[src/rtl/uart_rx_fsm.sv]
// uart_rx_fsm: receive-side frame controller for the UART RX path.
// Detects the start bit, enables the external edge/bit counter, majority-samples
// each bit at mid-bit, deserializes LSB-first, checks parity and stop, and strobes
// a validated byte out.
//
// Ports:
//   CLK         oversampling clock
//   Reset       asynchronous, active-low reset
//   RX_IN       synchronized serial line, idle high
//   Prescale    oversampling ratio (>= 5), same value as the counter's
//   PAR_EN      parity bit present (captured at start-bit acceptance)
//   PAR_TYP     0 = even, 1 = odd (captured at start-bit acceptance)
//   edge_count  counter edge index within a bit, 1..Prescale
//   bit_count   counter frame bit index, 0 = start bit
//   count_EN    counter enable, high whenever not idle
//   P_DATA      last valid byte, updated only with Data_valid
//   Data_valid  one-cycle strobe for an error-free frame
//   par_err     one-cycle strobe at frame end on parity mismatch
//   stp_err     one-cycle strobe at frame end when the stop bit sampled 0
module uart_rx_fsm #(
    parameter int unsigned DATA_WIDTH = 8
) (
    input  logic                  CLK,
    input  logic                  Reset,
    input  logic                  RX_IN,
    input  logic [4:0]            Prescale,
    input  logic                  PAR_EN,
    input  logic                  PAR_TYP,
    input  logic [4:0]            edge_count,
    input  logic [3:0]            bit_count,
    output logic                  count_EN,
    output logic [DATA_WIDTH-1:0] P_DATA,
    output logic                  Data_valid,
    output logic                  par_err,
    output logic                  stp_err
);

    typedef enum logic [2:0] {
        StIdle,
        StStart,
        StData,
        StParity,
        StStop
    } state_e;

    localparam logic [3:0] LastDataBit = 4'(DATA_WIDTH);

    state_e                state_q, state_d;
    logic [DATA_WIDTH-1:0] sr_q, sr_d;
    logic                  par_en_q, par_en_d;
    logic                  par_typ_q, par_typ_d;
    logic                  par_flag_q, par_flag_d;
    logic [DATA_WIDTH-1:0] p_data_d;
    logic                  data_valid_d, par_err_d, stp_err_d;
    logic [2:0]            samp_q;

    logic [4:0] mid;
    logic       last;
    logic       sampled_bit;
    logic       exp_par;

    assign mid         = Prescale >> 1;
    assign last        = (edge_count == Prescale);
    assign sampled_bit = (samp_q[0] & samp_q[1]) | (samp_q[0] & samp_q[2]) |
                         (samp_q[1] & samp_q[2]);
    assign exp_par     = par_typ_q ? ~^sr_q : ^sr_q;
    assign count_EN    = (state_q != StIdle);

    // Three samples around mid-bit; all are settled well before the last edge.
    always_ff @(posedge CLK or negedge Reset) begin
        if (!Reset) begin
            samp_q <= 3'b111;
        end else begin
            if (edge_count == mid - 5'd1) samp_q[0] <= RX_IN;
            if (edge_count == mid)        samp_q[1] <= RX_IN;
            if (edge_count == mid + 5'd1) samp_q[2] <= RX_IN;
        end
    end

    always_ff @(posedge CLK or negedge Reset) begin
        if (!Reset) begin
            state_q    <= StIdle;
            sr_q       <= '0;
            par_en_q   <= 1'b0;
            par_typ_q  <= 1'b0;
            par_flag_q <= 1'b0;
            P_DATA     <= '0;
            Data_valid <= 1'b0;
            par_err    <= 1'b0;
            stp_err    <= 1'b0;
        end else begin
            state_q    <= state_d;
            sr_q       <= sr_d;
            par_en_q   <= par_en_d;
            par_typ_q  <= par_typ_d;
            par_flag_q <= par_flag_d;
            P_DATA     <= p_data_d;
            Data_valid <= data_valid_d;
            par_err    <= par_err_d;
            stp_err    <= stp_err_d;
        end
    end

    always_comb begin
        state_d      = state_q;
        sr_d         = sr_q;
        par_en_d     = par_en_q;
        par_typ_d    = par_typ_q;
        par_flag_d   = par_flag_q;
        p_data_d     = P_DATA;
        data_valid_d = 1'b0;
        par_err_d    = 1'b0;
        stp_err_d    = 1'b0;

        case (state_q)
            StIdle: begin
                // Frame configuration is frozen at the cycle the start edge is seen.
                par_en_d  = PAR_EN;
                par_typ_d = PAR_TYP;
                sr_d      = '0;
                if (!RX_IN) begin
                    state_d    = StStart;
                    par_flag_d = 1'b0;
                end
            end
            StStart: begin
                if (last) begin
                    state_d = sampled_bit ? StIdle : StData;
                end
            end
            StData: begin
                if (last) begin
                    sr_d = {sampled_bit, sr_q[DATA_WIDTH-1:1]};
                    if (bit_count == LastDataBit) begin
                        state_d = par_en_q ? StParity : StStop;
                    end
                end
            end
            StParity: begin
                if (last) begin
                    par_flag_d = (sampled_bit != exp_par);
                    state_d    = StStop;
                end
            end
            StStop: begin
                if (last) begin
                    stp_err_d = ~sampled_bit;
                    par_err_d = par_flag_q;
                    if (sampled_bit && !par_flag_q) begin
                        data_valid_d = 1'b1;
                        p_data_d     = sr_q;
                    end
                    state_d = StIdle;
                end
            end
            default: begin
                state_d = StIdle;
            end
        endcase
    end

endmodule
[config.mk]
export PLATFORM = asap7
export DESIGN_NAME = uart_rx_fsm
export DESIGN_NICKNAME = d
export VERILOG_FILES = /design/src/rtl/uart_rx_fsm.sv
export SDC_FILE = /design/constraint.sdc
export NUM_CORES = 1
export LEC_CHECK = 0
export ABC_CLOCK_PERIOD_IN_PS = 494
export BUFFER_PORTS_ARGS = -buffer_cell BUFx2_ASAP7_75t_R
export CAP_MARGIN = 40
export CORE_UTILIZATION = 61
export CORNER = BC
export DETAILED_ROUTE_END_ITERATION = 8
export PLACE_DENSITY = 0.86
export SYNTH_ARGS = -nofsm -noshare
export SYNTH_HDL_FRONTEND = slang
export SYNTH_SLANG_ARGS = --single-unit
export TNS_END_PERCENT = 10
[constraint.sdc]
# times in ps, capacitances in fF
create_clock -name CLK -period 494 [get_ports CLK]
set_clock_uncertainty 5 [all_clocks]
set_input_delay 49.4 -clock CLK [delete_from_list [all_inputs] [get_ports CLK]]
set_output_delay 49.4 -clock CLK [all_outputs]
set_load 5 [all_outputs]
# --- Yosys cells after proc, flatten, opt, wreduce, memory -nomap -nowiden ---
# Index checks and enable logic that the tools add are counted.
op_classes:
  add_sub_neg: 2
  eq_ne: 16
  muxes: 22
  n_bitwise: 6
  reduce_logical: 12
op_table:
  columns: ["operator", "n"]
  rows:
  - ["3-bit two-way mux", 7]
  - ["8-bit case mux with 2 select lines", 1]
  - ["5-bit equality test", 3]
  - ["3-bit case mux with 5 select lines", 1]
  - ["2-bit inequality test, second input constant", 6]
  - ["1-bit two-way mux", 10]
  - ["8-bit two-way mux", 1]
  - ["8-bit XNOR reduction", 1]
  - ["8-bit parity", 1]
  - ["3-bit by 2-bit equality test with 1-bit output, second input constant", 2]
  - ["3-bit AND reduction", 2]
  - ["6-bit AND reduction", 1]
  - ["4-bit by 1-bit adder with 5-bit output, second input constant", 1]
  - ["5-bit by 4-bit equality test with 1-bit output", 1]
  - ["4-bit by 1-bit subtractor with 5-bit output, second input constant", 1]
  - ["4-bit equality test, second input constant", 1]
  - ["2-bit nonzero test", 2]
  - ["1-bit bitwise AND", 3]
  - ["3-bit by 1-bit equality test with 1-bit output, second input constant", 1]
  - ["3-bit equality test, second input constant", 1]
  - ["3-bit logical NOT", 1]
  - ["3-bit nonzero test", 1]
  - ["2-bit two-way mux", 1]
  - ["1-bit OR", 2]
  - ["6 further kinds", 6]
word_totals:
  register_bits: 28
  output_inout_bits: 12
  elab_cells: 70

# --- Logic depth before layout (Yosys ltp) ---
# Gate-level depths: netlist of the first run.
logic_depth:
  depth_word: 7
  ltp_mapped: 8
  ltp_nobuf: 5

# --- Worst setup path before layout of the first run ---
# Ideal clock, no wire load.
synth_timing:
  kind: "input port to flip-flop"
  from: "input port Prescale[1]"
  to: "register state_q[1]"
  setup_ps: 14.7
  arrival_time_ps: 189.6
  t_required_ps: 474.3
  setup_slack_ps: 284.7
  cell_stages: 6
  path_cell_list: "BUFx6f -> XNOR2x1 -> AND5x2 -> OA222x2 -> AND5x1 -> AO21x2"
synth_between:
  elab_chain_len: 3
  elab_cells_between_ends: 6
  cone_classes: "eq/ne: 5; reduce/logical: 1"
synth_rtl:
  columns: ["element", "line", "source"]
  rows:
  - ["start, declared", "26", "input logic [4:0] Prescale,"]
  - ["5-bit equality test *", "63", "assign last = (edge_count == Prescale);"]
  - ["2-bit inequality test (no line)", null, null]
  - ["6-bit AND reduction (no line) *", null, null]
  - ["end signal, assigned", "82", "state_q <= StIdle;"]
  - ["end signal, assigned", "92", "state_q <= state_d;"]
  - ["end, declared", "48", "state_e state_q, state_d;"]
# Every way passes the cells marked *; elsewhere a longest branch is shown, timed or not.
# A chain may end at the register's enable or synchronous reset.

# --- Worst setup path after layout of the first run ---
layout_timing:
  from: "register state_q[2]"
  to: "output port count_EN"
layout_between:
  elab_chain_len: 1
layout_rtl:
  columns: ["element", "line", "source"]
  rows:
  - ["3-bit nonzero test", "67", "assign count_EN = (state_q != StIdle);"]
  - ["end, declared", "31", "output logic count_EN,"]
# Every way passes these cells.

==> results.md, run 1 <==
- The run finished with clean final reports.
- After technology mapping, the gate count stands at 169.
- The worst relative slew slack is 66.5%.
- The area of the die is 71.8 um^2.
- The final antenna-violating net count is 0.
- In this run the number of H-tree levels came out at 1.
- The highest fanout seen on the critical path is 9.
- Port buffering added 30 buffers.
- The sequential area share after synthesis is 41.6%.
- By area, the combinational part of the netlist is dominated by compound AO/OA/AOI/OAI gates.
- In this run the count of I/O pins placed on the die edge is 31.
- Counting distinct cell types in the post-synthesis netlist gives 38.
- The proportion of layout cells with a drive suffix above 1 is 36.3%.
- The ratio of routed vias to standard cells is 6.36.
- The number of failing hold endpoints at the final stage is 0.
- The number of detailed-route iterations in the first pass is 2.
- Global routing used 7.44% of the available tracks.
- The critical path is of the flip-flop to primary output type.
- For this run, the number of Yosys warnings is 1.
- STA classifies the critical path endpoint as a primary output.
- Wires add up to 397 um.
- The total setup buffers inserted after CTS is 0.
- The via count is 1711.
- Together, buffers and inverters on the worst path number 2.
- The share of total power in combinational logic is 49.5%.
- The total of endpoints with negative setup slack in the final report is 0.
- The detailed router put a total of 137 um of wire on M2.
- The horizontal die dimension is 8.47 um.
- The number of max-cap violations is 0.
- The fraction of synthesis flops using an asynchronous set or reset pin is 100%.
- The register clock-pin slew on the reported worst setup and hold paths is 34 ps.
- In this run the static leakage power is 14.8 nW.
- The largest individual stage delay along the critical path comes from the cell DFFASRHQNx1_ASAP7_75t_R.
- The number of CTS-inserted buffers is 3.
- In the finished design, the share of the clock period the worst path needs comes to 47.8%.
- Once layout is done, the placed cells without fillers occupy 29.6 um^2.
- The number of antenna cells inserted is 0.
- Summed over all nets, wire length on M4 after detailed routing comes to 40 um.
- For the pin with the worst max-slew slack, the measured transition is 107 ps.
- The clock latency reported for the late side of the worst-skew pair is 38 ps.
- The DRC violation total after the first TritonRoute iteration is 23.
- The share of total power dissipated in sequential elements is 36.4%.
- The switching part of the total power is 40.8%.
- The total global routing overflow is 0.
- Entering global routing, the biggest net connects 29 pins.
- The detailed-route wire length per cell is 1.48 um.
- The initial core utilization is 64.0%.
- The portion of total power attributed to the clock network is 14.1%.
- The footprint of the flip-flops and latches is 10.6 um^2.
- The biggest area contributor in the post-synthesis netlist is DFFASRHQNx1_ASAP7_75t_R.
- Setup repair after global routing left no endpoint under its margin.
- The area share of fa/ha/maj cells after synthesis is 0.514%.
- In the post-synthesis netlist, the biggest area contributors are DFFASRHQNx1_ASAP7_75t_R, XNOR2x2_ASAP7_75t_R, XOR2x2_ASAP7_75t_R, OA21x2_ASAP7_75t_R, NAND2x1_ASAP7_75t_R.
- The most used flip-flop cell after synthesis is DFFASRHQNx1_ASAP7_75t_R.
- The number of global-route vias before repair was 1603.
- The library cells used most frequently in the layout, excluding fill and tap cells, are BUFx2_ASAP7_75t_R, DFFASRHQNx1_ASAP7_75t_R, TIEHIx1_ASAP7_75t_R.
- The library cell used most frequently in the layout, excluding fill and tap cells, is BUFx2_ASAP7_75t_R.
- Fill cells in the final layout number 208.
- The die height is 8.47 um.
- For this design the total switching power over the nets is 0.000103 W.
- After Yosys synthesis, XOR and XNOR cells account for 12.7% of the synthesized area.
- Traced cell by cell, the critical path runs through AND3x1 > INVx1 > BUFx2.
- The number of max-slew violations in the final report was 0.
- The simple-gate area share of the yosys netlist is 16.1%.
- After routing, the total negative slack on setup checks comes to 0 ps.
- A synthesized cell averages 0.151 um^2.
- The clock passes through at most 2 buffers.
- Measured in cells, the most critical reg-to-reg path has a length of 5.
- Of the post-synthesis cell area, the dominant cell type holds 41.6%.
- The number of sinks on the clock net is 28.
- The internal portion of total power is 0.000149 W.
- The number of core rows is 23.
- The path type of the worst min-delay path is primary input to asynchronous set/reset pin.
- For this run, design rule violations remaining after detail routing come to 0.
- The clock tree root driver cell is BUFx2_ASAP7_75t_R.
- The placement-stage cell area is 29.3 um^2.
- STA puts the critical path data arrival time at 182 ps.
- For this run, the slowest stage of the critical path takes 67 ps.
- The completed layout was analyzed and its total power is 0.000252 W.
- The worst flop-to-flop path startpoint is state_q[1].
- The highest attainable clock frequency is 4240 MHz.
- The TritonCTS clock tree is built.
- The number of nets in the layout is 243.
- The startpoint kind of the worst setup timing path is a flip-flop.
- The required time reported for the critical path endpoint is 440 ps.
- The multi-input logic area is 12.8 um^2.
- After floorplanning, the core was sized to cover 39.9 um^2.
- The endpoint of the lowest-slack register-to-register path is P_DATA[2].
- Routability-driven placement finished with a final weighted congestion of 0.555.
- The post-synthesis register bit count is 28.
- Summing the areas of all compound-gate instances in the mapped netlist gives 21.0% of the synthesized area.
- Summing every instance area after synthesis gives 25.5 um^2.
- The peak ir drop on the vdd network is 0.00290 V.
- The first global-routing pass estimated 680 um of wire.
- The time the worst path needs with I/O delays and setup is 236 ps.
- After clock tree synthesis, the repair step resized 0 gates.
- In this run the power density over the cells is 8500 nW/um^2.
- The setup check on the worst reg-to-reg path leaves a slack of 276 ps.
- The placed wire-length estimate after detailed placement is 325 um.
- The M3 routed wirelength is 201 um.
- The area growth from synthesis to layout is 16.0%.
- The category of cells accounting for the largest share of critical-path delay is flip-flops.
- For this design, the CTS-stage hold fixing added 0 buffers.
==> final cells by class <==
| cell class | count | area share, % |
|---|---|---|
| inverters | 26 | 3.84 |
| clock inverters | 1 | 0.246 |
| tie cells | 28 | 4.13 |
| well taps | 46 | 4.53 |
| multi-input cells | 107 | 43.3 |
| clock buffers | 3 | 0.738 |
| repair buffers | 30 | 7.38 |
| flip-flops and latches | 28 | 35.8 |
==> state kept, by name (all words and copies together) (netlist names) <==
| register | count |
|---|---|
| Data_valid | 1 |
| P_DATA | 8 |
| par_en_q | 1 |
| par_err | 1 |
| par_flag_q | 1 |
| par_typ_q | 1 |
| samp_q | 3 |
| sr_q | 8 |
| state_q | 3 |
| stp_err | 1 |
==> routing by layer <==
layer,share of wire [%],up-vias,global-route usage [%]
M1,-,644,-
M2,35,935,15.7
M3,51,108,15.9
M4,10,24,2.10
M5,4.5,0,2.58
M6,0,0,0
M7,0,-,0
==> metrics by stage <==
stage	setup slack, ps	hold WS (ps)	std cells	util, %
3_5_place_dp	244	35.5	265	73.5
2_1_floorplan	285	18.6	196	-
5_1_grt	253	10.3	269	74.3
6_report	258	14.4	269	74.3
4_1_cts	258	14.6	269	74.3
3_3_place_gp	248	34.8	265	73.5
==> how the worst max path moves through the flow <==
stage | depth (start not counted) | start | end | slack (ps)
finish | 3 | state_q[2] | count_EN | 258
global route | 3 | state_q[2] | count_EN | 253
CTS | 3 | state_q[2] | count_EN | 258
detailed placement | 5 | Prescale[1] | P_DATA[5] | 244
global placement | 5 | Prescale[1] | P_DATA[4] | 248
floorplan | 6 | Prescale[1] | state_q[1] | 285
==> logic make-up after synthesis <==
logic type,count (synthesis)
buffers and inverters,33
other,1
adders and majority gates,1
DFF,28
xor gates and xnor gates,20
AOI/OAI and AO/OA,44
and+or+nand+nor,42
==> power by group through the flow <==
stage	logic (W)	registers (W)	clock network, W
detailed placement	0.000124	0.0000934	0
floorplan	0.000112	0.0000893	0
CTS	0.000125	0.0000914	0.0000360
global route	0.000129	0.0000925	0.0000383
finish	0.000125	0.0000916	0.0000356
global placement	0.000122	0.0000927	0
==> worst reg2reg max path, stage delays in order (launching register included) <==
cell                     delay, ps
DFFASRHQNx1_ASAP7_75t_R         63
NAND2x1_ASAP7_75t_R             23
NOR2x1_ASAP7_75t_R              17
AND4x1_ASAP7_75t_R              54
NAND2x1_ASAP7_75t_R             24
OA21x2_ASAP7_75t_R              18
==> synth_stat cells, drive strengths merged, types with 3 or more instances <==
master and n:
DFFASRHQN 28, AO21 8, AO22 3, XOR2 9, OAI22 8, AND3 5
XNOR2 11, BUF 7, OA21 13, AND4 3, NAND2 14, AOI21 3
OA211 3, INV 26, OR3 4, NOR2 6, OR2 3
Note: power is estimated with default switching activity, not from simulation.
==> run 2: changes to the inputs <==
- ABC_CLOCK_PERIOD_IN_PS: 494 -> 210
- CORE_UTILIZATION: 61 -> 51
- PLACE_DENSITY: 0.86 -> 0.77
- clock period: 494 -> 210 ps (I/O delays scaled with it)
==> run 2 against run 1 <==
Effect of this change: final cell count grew 7.8%; wire length grew 3.3%; sequential share of layout area shrank 1.8 points; sequential cell count is the same; die area grew 15%; final area grew 5.2%; first-iteration DRC count grew 91%.
==> results.md, run 2 (synthesis results as in run 1) <==
- The worst reg-to-reg setup slack is 11 ps.
- The floorplan step set the die height to 9.08 um.
- The highest attainable clock frequency is 5030 MHz.
- The cell count after placement is 278.
- The endpoint kind of the worst setup timing path is a flip-flop.
- Dividing the detail-routed wire length by the instance count gives 1.41 um.
- Detailed routing placed a total of 38 um of wire on M4.
- Traced cell by cell, the critical path runs through NAND2x1 > XOR2x2 > OA222x2 > AND5x1 > AO21x2.
- After detailed routing, the total wire length is 410 um.
- The detail route stage leaves a number of antenna-violating nets equal to 0.
- Once layout is done, the placed cells without fillers occupy 31.2 um^2.
- VDD sags by at most 0.00545 V.
- The startpoint of the worst setup timing path is state_q[0].
- The total of endpoints with negative setup slack in the final report is 0.
- The slowest stage of the critical path is the DFFASRHQNx1_ASAP7_75t_R cell.
- The global-route wire length before repair is 689 um.
- The clock tree root driver cell is BUFx2_ASAP7_75t_R.
- The number of sinks on the clock net is 28.
- The total global routing overflow is 0.
- The ratio of routed vias to standard cells is 5.97.
- The largest net degree at the start of global routing is 22.
- The total negative slack for setup checks is 0 ps.
- The number of clock buffers added by TritonCTS is 3.
- Before antenna repair, the detailed router went through 2 iterations.
- The worst flop-to-flop path startpoint is state_q[0].
- The register clock-pin slew on the reported worst setup and hold paths is 35 ps.
- The power density over the cells is 19400 nW/um^2.
- The worst hold path terminates at samp_q[0].
- The library cell used most frequently in the layout, excluding fill and tap cells, is BUFx2_ASAP7_75t_R.
- Setup repair after global routing left no endpoint under its margin.
- In this run the most critical hold path is launched from RX_IN.
- After detailed placement, the total cell area comes to 30.3 um^2.
- Across all layers, the routed design uses 1731 vias.
- Once layout is complete, the cells apart from fillers number 290.
- The top-level I/O count is 31.
- In this run the critical register-to-register path is captured at state_q[1].
- The number of global-route vias before repair came to 1610.
- The post-route netlist has 40.8% of its cells at a drive strength greater than 1.
- The net count of the finished layout is 260.
- The number of max-slew violations in the final report is 0.
- The highest fanout seen on the critical path is 6.
- The total core area is 47.4 um^2.
- The required time reported for the critical path endpoint is 234 ps.
- The run finished with clean final reports.
- The area of the die is 82.4 um^2.
- Along the worst hold path, the cell count comes to 3.
- After detailed routing, the number of remaining DRC violations is 0.
- The worst path in the final design needs a cycle of 199 ps, including I/O delays and setup.
- Across every metal layer, demand over resource in global routing totals 6.60%.
- The detailed-routing wirelength on M2 is 151 um.
- Summed over all cells, the static leakage comes to 16.4 nW.
- The maximum level of the CTS H-tree is 1.
- Detailed placement finished with a half-perimeter wire length of 313 um.
- At the later pin of the worst-skew pair, clock insertion delay measures 38 ps.
- The floorplan step set the die width to 9.08 um.
- The M3 routed wirelength is 204 um.
- The highest metal layer used by the detailed router is M5.
- The total of buffers placed on input and output ports is 30.
- For the pin with the worst max-slew slack, the measured transition is 75.5 ps.
- The buffer levels on the longest clock path is 2.
- The largest registers in the layout are P_DATA x8, sr_q x8.
- The TritonCTS clock tree is built.
- The largest single stage delay on the critical path is 60 ps.
- The global placement routability congestion is 0.510.
- The synthesis-to-finish area growth is 22.1%.
- The number of max-cap violations is 0.
- Measured against its own limit, the worst slew margin works out to 76.4%.
- In this run the core area contains 25 standard-cell rows.
- The startpoint kind of the worst setup timing path is a flip-flop.
- Of the available clock period, the critical path in the final layout requires 94.6%.
- The worst setup path is of the flip-flop to flip-flop kind.
- The top cell types in the final layout, fill and taps aside, are BUFx2_ASAP7_75t_R, DFFASRHQNx1_ASAP7_75t_R, TIEHIx1_ASAP7_75t_R.
- For this block, the initial DRC count from the detailed router was 44.
- The worst hold path belongs to the class primary input to flip-flop.
- The number of antenna diodes in the final layout is 0.
- The initial utilization of the core area, before any placement, comes to 53.9%.
- The tightest hold margin is 3.42 ps.
- The length in cells of the worst reg-to-reg path is 5.
- The data arrival at the endpoint of the critical path is 223 ps.
- The number of failing hold endpoints at the final stage is 0.
run 2: changes by cell type in the layout (fill, tap and decap cells not counted):
cell / change
BUFx2_ASAP7_75t_R: +8
BUFx3_ASAP7_75t_R: +8
BUFx6f_ASAP7_75t_R: +1
run 2: how the worst max path moves through the flow:
stage | end | slack (ps) | cells past startpoint
2_1_floorplan | state_q[1] | 6 | 5
3_3_place_gp | state_q[1] | 17 | 6
3_5_place_dp | state_q[1] | 16 | 6
4_1_cts | state_q[1] | 13 | 5
5_1_grt | state_q[1] | 9 | 5
6_report | state_q[1] | 11 | 5
run 2: worst max-delay path, delay by kind of cell (launching register included):
| family | cells | cell delay, ps |
|---|---|---|
| compound gates | 2 | 42 |
| xor+xnor | 1 | 29 |
| flops | 1 | 60 |
| simple gates | 2 | 54 |
run 2: metal layers:
metal | vias up | track usage [%]
M1 | 678 | -
M2 | 945 | 14.8
M3 | 93 | 13.4
M4 | 15 | 1.76
M5 | 0 | 2.22
M6 | 0 | 0
M7 | - | 0
run 2: cell type report:
type                            count  area (um^2)
Timing Repair Buffer               47         3.62
Tie cell                           28         1.22
Clock inverter                      1       0.0729
Sequential cell                    28         10.6
Tap cell                           50         1.46
Clock buffer                        3        0.219
Multi-Input combinational cell    107         12.8
Inverter                           26         1.14
Fill cell                         268         16.2
run 2: what timing repair did:
action | in CTS | in global routing
endpoints found under the hold margin | 30 | 0
hold buffers | 8 | 0
setup buffers | 0 | 0
gates resized for setup | 0 | 0
run 2: stage by stage:
step	total power [W]	utilization, %	setup WS (ps)
global placement	0.000521	64.0	16.8
CTS	0.000607	65.8	13.4
detailed placement	0.000522	64.0	15.9
finish	0.000606	65.8	11.3
floorplan	0.000474	-	5.64
global route	0.000627	65.8	8.74
run 2: report_power, final:
group          switching (W)  total (W)  internal, W
clock              0.0000617  0.0000844    0.0000227
sequential         0.0000329   0.000212     0.000179
combinational       0.000150   0.000309     0.000159
==> run 3: changes to the inputs <==
- CORE_MARGIN: default -> 1
- PLACE_DENSITY: 0.77 -> default
- PLACE_DENSITY_LB_ADDON: default -> 0.2
- SETUP_SLACK_MARGIN: default -> 40.0
==> run 3 against run 2 <==
Effect of this change: final area rose by 2.6%; final cell count is 2.4% higher; power up 7.0%; sequential cell count stayed put; count of clock-buffer cells in the layout unchanged; fmax is 9.4% higher; clock power up 2%; worst hold slack got worse by 0.43 ps; utilization increased by 1.7 points; critical path type unchanged.
==> results.md, run 3 (synthesis results as in run 1) <==
- At the end of the flow the core is filled with cells to 67.5%.
- The endpoint kind of the worst setup timing path is a flip-flop.
- The highest fanout seen on the critical path is 4.
- The startpoint kind of the worst setup timing path is a flip-flop.
- The transition time at the pin with the least slew margin is 60.8 ps.
- From left edge to right edge, the die measures 9.08 um.
- The detailed-routing wirelength on M2 is 150 um.
- The global-route wire length before repair is 708 um.
- Among all stages on the critical path, the largest delay is contributed by DFFASRHQNx1_ASAP7_75t_R.
- The data arrival at the endpoint of the critical path is 207 ps.
- Across the VDD grid, the largest voltage drop is 0.00462 V.
- The via count is 1735.
- Buffers placed on the I/O ports in this run total 30.
- The post-route netlist has 43.7% of its cells at a drive strength greater than 1.
- The number of sinks on the clock net is 28.
- The number of max-slew violations in the final report is 0.
- The number of failing hold endpoints at the final stage is 0.
- The worst relative slew slack is 81.0%.
- The largest net degree at the start of global routing is 19.
- The library cells used most frequently in the layout, excluding fill and tap cells, are BUFx2_ASAP7_75t_R, DFFASRHQNx1_ASAP7_75t_R, TIEHIx1_ASAP7_75t_R.
- The clock latency reported for the late side of the worst-skew pair is 39 ps.
- The total overflow left after global routing is 0.
- The number of global-route vias before repair was 1657.
- The worst reg-to-reg setup slack is 28 ps.
- The register clock-pin slew on the reported worst setup and hold paths is 36 ps.
- For the final routed database, the setup TNS stands at 0 ps.
- Using the TritonRoute via totals, the vias-per-cell ratio works out to 5.84.
- The synthesis-to-finish area growth is 25.2%.
- The root buffer cell chosen for the clock tree is BUFx2_ASAP7_75t_R.
- The maximum level of the CTS H-tree is 1.
- The tool flagged a number of max-cap violations equal to 0.
- The number of buffers and inverters on the critical path is 1.
- In this run the cell area measured after placement is 30.3 um^2.
- The period utilization is 86.5%.
- The min-delay analysis places its worst path in the category primary input to flip-flop.
- In the routed design, unresolved DRC markers number 0.
- The kind of cell with the highest combined delay along the critical path is flip-flops.
- Detailed placement finished with a half-perimeter wire length of 321 um.
- The TritonCTS clock tree is built.
- Setup repair after global routing could not meet its margin everywhere.
- The time the worst path needs with I/O delays and setup is 182 ps.
- The run finished with clean final reports.
- The signal on the critical path passes through BUFx3 > NAND2x2 > OR2x2 > OA222x2 > AND5x1 > AO21x2.
- The kind of critical path is flip-flop to flip-flop.
- At the worst endpoint, the required time is 235 ps.
- For this design the static power due to leakage is 17.3 nW.
- The routed design has 421 um of wire.
- In this design, the stage delay of the slowest critical-path cell is 56 ps.
- Once detail routing completed, the nets flagged for antenna violations numbered 0.
- The most common cell after layout, fill and taps aside is BUFx2_ASAP7_75t_R.
- The number of CTS-inserted buffers is 3.
- In this run the power density over the cells is 20300 nW/um^2.
- The total core area is 47.4 um^2.
- Timing would allow up to 5510 MHz.
- The routed length on M4 is 35 um.
- In the final layout, the registers with the most flip-flops are P_DATA x8, sr_q x8.
- Before antenna repair, the detailed router went through 4 iterations.
- The total of endpoints with negative setup slack in the final report is 0.
- The die covers 82.4 um^2.
- The die is 9.08 um tall.
- The global placement routability congestion is 0.506.
- The number of nets in the layout is 267.
- The top-level I/O count is 31.
- The M3 routed wirelength is 218 um.
- In the global route stage, overall resource usage came out at 6.90%.
- The number of antenna cells inserted is 0.
- The number of core rows is 25.
- Once the floorplan was initialized, standard cells occupied 53.9% of the core.
- The detailed-route wire length per cell is 1.42 um.
- After routing the design area is 32.0 um^2.
- The DRC violation total after the first TritonRoute iteration is 12.
- The clock passes through at most 2 buffers.
## run 3: layout make-up
class | count | area, um^2
Clock inverter | 1 | 0.0729
Tap cell | 50 | 1.46
Multi-Input combinational cell | 107 | 13.0
Fill cell | 255 | 15.4
Inverter | 26 | 1.15
Tie cell | 28 | 1.22
Timing Repair Buffer | 54 | 4.23
Sequential cell | 28 | 10.6
Clock buffer | 3 | 0.219
## run 3: per-layer routing
metal,share of wire (%),up-vias,global-route usage [%]
M7,0,-,0
M6,0,0,0
M5,4.0,0,2.71
M4,8.3,20,2.38
M3,52,79,14.4
M2,36,945,14.1
M1,-,691,-
## run 3: metrics by stage
step | total power, W | worst slack (ps) | hold slack [ps] | std cells
after global placement | 0.000513 | 21.8 | 30.9 | 277
after floorplan | 0.000475 | 24.5 | -9.79 | 196
after CTS | 0.000649 | 29.7 | 2.39 | 297
after detailed placement | 0.000518 | 18.0 | 31.1 | 277
final | 0.000648 | 28.4 | 2.98 | 297
after global routing | 0.000668 | 25.1 | 2.19 | 297
## run 3: what timing repair did
| action | CTS | global route |
|---|---|---|
| resized for setup | 3 | 0 |
| hold buffers | 9 | 0 |
| setup buffers | 7 | 0 |
| setup endpoints to repair | 12 | 18 |
| pin swaps | 4 | 0 |
| endpoints found under the hold margin | 30 | 0 |
## run 3: worst min-delay path: cells and delay by family
kind / cells / cell delay (ps)
buffers and inverters: 2 / 26
AOI/OAI and AO/OA: 2 / 16
## run 3: power breakdown
part | leakage, nW | switching (W) | internal [W]
logic | 14.2 | 0.000168 | 0.000189
registers | 2.91 | 0.0000270 | 0.000179
clock network | 0.179 | 0.0000635 | 0.0000227
## run 3: worst paths after layout
kind | startpoint | to | cells after the start
setup / recovery | state_q[2] | state_q[1] | 6
hold / removal | RX_IN | samp_q[2] | 4
setup reg to reg | state_q[2] | state_q[1] | 6
hold reg to reg | samp_q[2] | samp_q[2] | 1
max in group asynchronous | Reset | sr_q[7] | 5
min in group asynchronous | Reset | sr_q[1] | 4
